==> src/rtl/mem_arbiter_if.sv <==
// mem_arbiter_if: two requester ports, the single memory port and busy status of mem_arbiter.
interface mem_arbiter_if #(
    parameter int AW = 32,
    parameter int DW = 32
);
    logic          m0_req, m0_we, m0_ready;
    logic [AW-1:0] m0_addr;
    logic [DW-1:0] m0_wdata, m0_rdata;
    logic          m1_req, m1_we, m1_ready;
    logic [AW-1:0] m1_addr;
    logic [DW-1:0] m1_wdata, m1_rdata;
    logic          mem_en, mem_we;
    logic [AW-1:0] mem_addr;
    logic [DW-1:0] mem_wdata, mem_rdata;
    logic          busy;
    modport slave (
        input  m0_req, m0_we, m0_addr, m0_wdata, m1_req, m1_we, m1_addr, m1_wdata, mem_rdata,
        output m0_ready, m0_rdata, m1_ready, m1_rdata, mem_en, mem_we, mem_addr, mem_wdata, busy
    );
    modport master (
        output m0_req, m0_we, m0_addr, m0_wdata, m1_req, m1_we, m1_addr, m1_wdata, mem_rdata,
        input  m0_ready, m0_rdata, m1_ready, m1_rdata, mem_en, mem_we, mem_addr, mem_wdata, busy
    );
endinterface

==> src/rtl/mem_arbiter.sv <==
// mem_arbiter: two-requester single-port memory arbiter with fixed read latency.
// Define MEM_ARBITER_RR_EN for round-robin arbitration; otherwise m0 has fixed priority.
module mem_arbiter #(
    parameter int LATENCY = 2,
    parameter int AW = 32,
    parameter int DW = 32
) (
    input logic clk,
    input logic reset,
    mem_arbiter_if.slave bus
);
    typedef enum logic [1:0] {IDLE, ACCESS, WAIT, RESP} state_t;
    state_t        state, state_nx;
    logic [3:0]    cnt;
    logic          gnt, gnt_nx, we_q, any_req;
    logic [AW-1:0] addr_q;
    logic [DW-1:0] wdata_q, rdata0, rdata1;
`ifdef MEM_ARBITER_RR_EN
    logic ptr;
`endif
    assign any_req = bus.m0_req || bus.m1_req;
`ifdef MEM_ARBITER_RR_EN
    assign gnt_nx = !(bus.m0_req && (!bus.m1_req || !ptr));
`else
    assign gnt_nx = !bus.m0_req;
`endif
    always_comb begin
        state_nx = state;
        state_nx = state == IDLE   ? (any_req ? ACCESS : IDLE) :
                   state == ACCESS ? WAIT :
                   state == WAIT   ? (cnt == 4'd0 ? RESP : WAIT) : IDLE;
    end
    // WAIT covers LATENCY-1 counted cycles plus the cycle that captures mem_rdata
    always_ff @(posedge clk) begin
        if (reset) begin
            state   <= IDLE;
            cnt     <= 4'd0;
            gnt     <= 1'b0;
            we_q    <= 1'b0;
            addr_q  <= '0;
            wdata_q <= '0;
            rdata0  <= '0;
            rdata1  <= '0;
`ifdef MEM_ARBITER_RR_EN
            ptr     <= 1'b0;
`endif
        end else begin
            state <= state_nx;
            if (state == IDLE && any_req) begin
                gnt     <= gnt_nx;
                we_q    <= gnt_nx ? bus.m1_we : bus.m0_we;
                addr_q  <= gnt_nx ? bus.m1_addr : bus.m0_addr;
                wdata_q <= gnt_nx ? bus.m1_wdata : bus.m0_wdata;
`ifdef MEM_ARBITER_RR_EN
                ptr     <= !gnt_nx;
`endif
            end
            if (state == ACCESS)
                cnt <= 4'(LATENCY - 1);
            else if (state == WAIT && cnt != 4'd0)
                cnt <= cnt - 4'd1;
            if (state == WAIT && cnt == 4'd0 && !we_q) begin
                if (gnt)
                    rdata1 <= bus.mem_rdata;
                else
                    rdata0 <= bus.mem_rdata;
            end
        end
    end
    assign bus.mem_en    = state == ACCESS;
    assign bus.mem_we    = state == ACCESS && we_q;
    assign bus.mem_addr  = addr_q;
    assign bus.mem_wdata = wdata_q;
    assign bus.m0_ready  = state == RESP && !gnt;
    assign bus.m1_ready  = state == RESP && gnt;
    assign bus.m0_rdata  = rdata0;
    assign bus.m1_rdata  = rdata1;
    assign bus.busy      = state != IDLE;
endmodule

==> src/flat_wrapper.sv <==
// flat-port wrapper written by rule: the top's interface ports become plain ports
module mem_arbiter_flat 
#(
    parameter int LATENCY = 2,
    parameter int AW = 32,
    parameter int DW = 32
)
  (clk, reset, bus_m0_req, bus_m0_we, bus_m0_addr, bus_m0_wdata, bus_m1_req, bus_m1_we, bus_m1_addr, bus_m1_wdata, bus_mem_rdata, bus_m0_ready, bus_m0_rdata, bus_m1_ready, bus_m1_rdata, bus_mem_en, bus_mem_we, bus_mem_addr, bus_mem_wdata, bus_busy);
  mem_arbiter_if #(.AW(AW), .DW(DW)) bus_i ();
  input logic clk;
  input logic reset;
  input wire logic [$bits(bus_i.m0_req)-1:0] bus_m0_req;
  input wire logic [$bits(bus_i.m0_we)-1:0] bus_m0_we;
  input wire logic [$bits(bus_i.m0_addr)-1:0] bus_m0_addr;
  input wire logic [$bits(bus_i.m0_wdata)-1:0] bus_m0_wdata;
  input wire logic [$bits(bus_i.m1_req)-1:0] bus_m1_req;
  input wire logic [$bits(bus_i.m1_we)-1:0] bus_m1_we;
  input wire logic [$bits(bus_i.m1_addr)-1:0] bus_m1_addr;
  input wire logic [$bits(bus_i.m1_wdata)-1:0] bus_m1_wdata;
  input wire logic [$bits(bus_i.mem_rdata)-1:0] bus_mem_rdata;
  output wire logic [$bits(bus_i.m0_ready)-1:0] bus_m0_ready;
  output wire logic [$bits(bus_i.m0_rdata)-1:0] bus_m0_rdata;
  output wire logic [$bits(bus_i.m1_ready)-1:0] bus_m1_ready;
  output wire logic [$bits(bus_i.m1_rdata)-1:0] bus_m1_rdata;
  output wire logic [$bits(bus_i.mem_en)-1:0] bus_mem_en;
  output wire logic [$bits(bus_i.mem_we)-1:0] bus_mem_we;
  output wire logic [$bits(bus_i.mem_addr)-1:0] bus_mem_addr;
  output wire logic [$bits(bus_i.mem_wdata)-1:0] bus_mem_wdata;
  output wire logic [$bits(bus_i.busy)-1:0] bus_busy;
  assign bus_i.m0_req = bus_m0_req;
  assign bus_i.m0_we = bus_m0_we;
  assign bus_i.m0_addr = bus_m0_addr;
  assign bus_i.m0_wdata = bus_m0_wdata;
  assign bus_i.m1_req = bus_m1_req;
  assign bus_i.m1_we = bus_m1_we;
  assign bus_i.m1_addr = bus_m1_addr;
  assign bus_i.m1_wdata = bus_m1_wdata;
  assign bus_i.mem_rdata = bus_mem_rdata;
  assign bus_m0_ready = bus_i.m0_ready;
  assign bus_m0_rdata = bus_i.m0_rdata;
  assign bus_m1_ready = bus_i.m1_ready;
  assign bus_m1_rdata = bus_i.m1_rdata;
  assign bus_mem_en = bus_i.mem_en;
  assign bus_mem_we = bus_i.mem_we;
  assign bus_mem_addr = bus_i.mem_addr;
  assign bus_mem_wdata = bus_i.mem_wdata;
  assign bus_busy = bus_i.busy;
  mem_arbiter #(.LATENCY(LATENCY), .AW(AW), .DW(DW)) u_core (.clk(clk), .reset(reset), .bus(bus_i));
endmodule
==> config.mk <==
export PLATFORM = asap7
export DESIGN_NAME = mem_arbiter_flat
export DESIGN_NICKNAME = d
export VERILOG_FILES = /design/src/rtl/mem_arbiter_if.sv /design/src/rtl/mem_arbiter.sv /design/src/flat_wrapper.sv
export SDC_FILE = /design/constraint.sdc
export NUM_CORES = 1
export LEC_CHECK = 0
export BUFFER_PORTS_ARGS = -buffer_cell BUFx2_ASAP7_75t_R
export CAP_MARGIN = 15
export CORE_MARGIN = 3
export CORE_UTILIZATION = 54
export CORNER = BC
export DETAILED_ROUTE_END_ITERATION = 6
export PLACE_DENSITY = 0.91
export SKIP_CTS_REPAIR_TIMING = 1
export SLEW_MARGIN = 20
export SYNTH_ARGS = -nofsm -noshare
export SYNTH_HDL_FRONTEND = slang
export SYNTH_SLANG_ARGS = --single-unit
==> constraint.sdc <==
# times in ps, capacitances in fF
create_clock -name clk -period 452 [get_ports clk]
set_input_delay 22.6 -clock clk [delete_from_list [all_inputs] [get_ports clk]]
set_output_delay 22.6 -clock clk [all_outputs]
set_load 3 [all_outputs]
# Yosys cells after proc, flatten, opt, wreduce, memory -nomap -nowiden
# Index checks and enable logic that the tools add are counted.
# W data, S select, Z words.
# classes
n_mux	10
n_addsub	1
n_bitwise	1
reduce_logical	19
eq_ne	3
# ops
operator	n
$mux W32	2
$logic_and A1 B1 Y1	7
$mux W2	3
$mux W1	5
$eq A2 B2 Y1 const B	2
$logic_not A4 Y1	1
$reduce_and A2 Y1	2
$reduce_bool A2 Y1	2
$reduce_bool A4 Y1	1
$sub A4 B1 Y4 const B	1
$logic_not A1 Y1	3
$eq A2 B1 Y1 const B	1
$logic_not A2 Y1	1
$reduce_or A2 Y1	1
$logic_or A1 B1 Y1	1
$not A1 Y1	1
# totals
ff_bits	136
in_bits	166
word_cells	43
out_inout_bits	133

# Logic depth before layout (Yosys ltp)
# logic_depth
depth_word	5
mapped_depth	7
depth_no_buf	4

# Worst setup path before layout
# No wires, ideal clock.
# synth_path
kind	reg2reg
startpoint	reg u_core.cnt[0]
endpoint	reg u_core.rdata0[15], in the netlist u_core.bus.m0_rdata[15]
path_buffers	1
stages_incl_launch_ff	6
arrival_ps	167.9
period_less_slack_ps	183.1
slack_ps	268.9
path_cell_list	DFFHQNx1 > AND4x2 > AND5x2 > BUFx6f > OR2x2 > OA211x2
# synth_via
elab_chain_len	4
# synth_rtl
item	line	source
start, declared	mem_arbiter.sv:14	logic [3:0] cnt;
start signal, assigned	mem_arbiter.sv:59	cnt <= 4'(LATENCY - 1);
start signal, assigned	mem_arbiter.sv:61	cnt <= cnt - 4'd1;
$logic_not A4 Y1	mem_arbiter.sv:62	if (state == WAIT && cnt == 4'd0 && !we_q) begin
$logic_and A1 B1 Y1 (2 in a row)	mem_arbiter.sv:62	
$reduce_and A2 Y1 (no source line)	n/a	
end signal, assigned	mem_arbiter.sv:66	rdata0 <= bus.mem_rdata;
end, declared	mem_arbiter.sv:17	logic [DW-1:0] wdata_q, rdata0, rdata1;
# No other way between the ends.
# A chain may end at the register's enable or synchronous reset.

# Worst setup path after layout
# layout_path
startpoint	reg u_core.state[0]
endpoint	reg u_core.addr_q[26], in the netlist u_core.bus.mem_addr[26]
# layout_via
elab_chain_len	2
# layout_rtl
item	line	source
start, declared	mem_arbiter.sv:13	state_t state, state_nx;
start signal, assigned	mem_arbiter.sv:48	state <= state_nx;
$logic_not A2 Y1	mem_arbiter.sv:49	if (state == IDLE && any_req) begin
$logic_and A1 B1 Y1	mem_arbiter.sv:49	
end signal, assigned	mem_arbiter.sv:52	addr_q <= gnt_nx ? bus.m1_addr : bus.m0_addr;
end, declared	mem_arbiter.sv:16	logic [AW-1:0] addr_q;
# No other way between the ends.

==> results.md <==
- Outcome: finished, violations left
- Failing checks: negative hold slack
- Largest net degree at the start of global routing: between 90 and 100
- Die width: 19.28 µm
- Top FF cell, synth: DFFHQNx1
- Final hold viol count: 6
- RSZ-0062 raised after global routing: no
- Critical path class: reg2reg
- Max-cap viol count: 0
- Post-route ant nets: 0
- Final min period: between 200 and 300 ps
- Synth top area cells: DFFHQNx1 (42%), OA211x2 (16%), AOI211x1 (12%), INVx1 (9.4%), NAND2x1 (6.4%)
- Startpoint types: flip-flop
- Power Density: roughly 11000 mW/mm²
- Lkg Pwr: 82.21 nW
- Nets: 1411
- Die ar.: between 300 and 400 µm²
- Cell Area, Synth: 95.30 µm²
- Worst min-delay path class: in2reg
- Vias per cell: roughly 6.7
- Htree depth: 4
- I/O pin total: 299
- Sw Pwr: 0.4553 mW
- Setup Skew: between 4 and 5 ps
- FILL cells: 576
- Gpl congestion: 0.5575
- Dpl cells: 1095
- Switching share of total power: 29.26%
- Int Pwr: ~1.1 mW
- Synth-to-layout area growth: 44.35%
- Setup crit end kind: flip-flop
- Top post-synthesis cells by count: INVx1 (204), DFFHQNx1 (136), OA211x2 (128)
- Final Slew Violations: 0
- Slowest-stage cell, CP: DFFHQNx1
- Data required, critical path: between 500 and 600 ps
- Worst-Skew Late Latency: between 60 and 70 ps
- Total core area: 171.5 µm²
- Syn Inst Count: roughly 750
- First-pass GRT wire length: 4009 µm
- Drt pass-1 iters: 4
- Synth async-reset ratio: 0%
- Clock Power Share: between 30 and 40%
- Hold depth: 4
- VDD IR max: around 3.9 mV
- Largest area contributor in the netlist: DFFHQNx1
- Syn Nets: 919
- Final Routed Wirelength: 3573 µm
- N_diodes: 0
- Hpwl dp: 2233 µm
- Number of remaining DRC errors: 0
- Worst reg-to-reg path cell count: 6
- # clock sinks: 136
- Comb power frac: 29.4%
- Die Ht: 19.28 µm
- #FFs+latches synth: 136
- IO Port Bufs: ~300
- Reg2reg setup slack: between 150 and 200 ps
- CTS tree: done
- Cell with the most instances after synthesis: INVx1
- Critical Path Stages: 6
- Register area share after synthesis: 41.62%
- Largest buffer count on any clock path: 2
- Setup-failing EPs final: 0
- Fin cells: 1354
- Max Clock Freq: about 3.6 GHz
- Max incr delay on CP: 59 ps
- Hold Slack: -8.113 ps
- Worst-path clk slew: 13 ps
- Std-Cell Rows: 48
- CP Buf/Inv Count: 2
- Crit path DAT: between 300 and 400 ps
- Worst-margin pin slew: 200.8 ps
- YS warnings: 1
- Syn Area/Cell: 0.1266 µm²
- Drt wl/cell: 2.639 µm
- Synth unique cells: 24
- Relative slew slack: a little under two fifths
- CP top delay family: compound AO/OA/AOI/OAI gates
- DR vias: 9065
- Total track usage: under 10%
- Vias in the first global route: about 7000
- Starting Density: roughly 56%
- Grt ovf: 0
- Area share of the largest cell type after synthesis: 41.62%
- Setup TNS: 0 ps
- Cell mode on critical path: BUFx2
- CP max FO: 66
- Sequential fraction of design power: 36.7%
- CP cell instances: AND2x4 -> OA21x2 -> OA211x2 -> BUFx2 -> AOI211x1 -> BUFx2
- Share of layout cells above drive strength 1: between 60% and 70%
- Final period util: about three fifths
- Iter 0 DRT Violations: 373
- Cts bufs inserted: 17
- Root buf cell: BUFx4
per-stage QoR:
stage / area, µm² / hold slack [ps] / power (mW) / util [%] / worst slack, ps
3_5_place_dp: 115.2 / 36.84 / 0.9526 / 67.20 / 215.1
3_3_place_gp: 115.2 / 36.62 / 0.9489 / 67.20 / 217.0
6_report: 137.6 / -8.113 / 1.556 / 80.23 / 176.3
2_1_floorplan: 95.29 / 33.68 / 0.8481 / - / 268.9
4_1_cts: 121.0 / -19.39 / 1.468 / 70.58 / 217.1
5_1_grt: 137.6 / -10.09 / 1.585 / 80.23 / 175.3
worst paths after layout:
check | start | endpoint
worst max-delay path | u_core.state[0] | u_core.bus.mem_addr[26]
worst min-delay path | bus_m0_wdata[8] | u_core.bus.mem_wdata[8]
worst max register to register | u_core.state[0] | u_core.bus.mem_addr[26]
worst min register to register | u_core.cnt[3] | u_core.cnt[3]
power by group through the flow:
stage               logic [mW]  clock network (mW)  registers, mW
finish                   0.457               0.527          0.572
global route             0.471               0.541          0.573
CTS                      0.372               0.526          0.569
detailed placement       0.371                   0          0.581
global placement         0.367                   0          0.581
floorplan                0.271                   0          0.577
worst register-to-register path: stages (launching register included):
cell      delay, ps
DFFHQNx1         59
AND2x4           29
OA21x2           54
OA211x2          78
BUFx2            16
AOI211x1         12
BUFx2            19
cells by family (layout without fill, tap and decap cells):
group           after synthesis  count (layout)  share of synthesized area [%]
buf+inv                     261             766                          14.78
compound gates              205             205                          29.07
simple gates                150             150                          14.40
flops                       136             136                          41.62
fa+ha+maj                     1               1                         0.1377
cells in the final DEF, fill, tap and decap left out:
master,instances
AOI21x1,2
BUFx12,3
OR2x4,2
OAI21x1,1
OR2x2,61
NOR2x1,2
NAND2x1,70
MAJx2,1
OA21x2,2
BUFx3,4
BUFx4f,1
AND2x4,1
OA211x2,128
INVx3,5
AND2x2,3
BUFx2,526
INVx1,204
DFFHQNx1,136
AND4x2,2
OR3x2,1
OR3x1,2
AND5x2,2
INVx6,1
AO21x1,4
AND3x1,4
AOI211x1,67
INVx5,1
BUFx4,1
BUFx24,2
AO221x1,1
BUFx6f,2
BUFx10,16
state kept, by name (all words and copies together), names as in the netlist:
signal / flops
u_core.bus.m0_rdata: 32
u_core.bus.m1_rdata: 32
u_core.bus.mem_addr: 32
u_core.bus.mem_wdata: 32
u_core.cnt: 4
u_core.gnt: 1
u_core.state: 2
u_core.we_q: 1
per-layer routing:
metal,wire [µm],up-vias,track usage (%),part of all wire [%]
M6,0,2,0,0
M2,960,4630,15.17,27
M4,789,153,11.00,22
M1,-,3413,-,-
M7,5,-,0,0.14
M5,242,2,5.263,6.8
M3,1575,865,13.33,44
area by class of cell:
type	count	area [µm²]	area share, %
clock buffers	25	5.205	3.784
flip-flops and latches	136	39.66	28.83
inverters	204	8.923	6.487
multi-input cells	356	41.55	30.21
clock inverters	7	0.5832	0.4240
repair buffers	530	38.84	28.24
well taps	96	2.799	2.035
(Power assumes the default switching activity.)
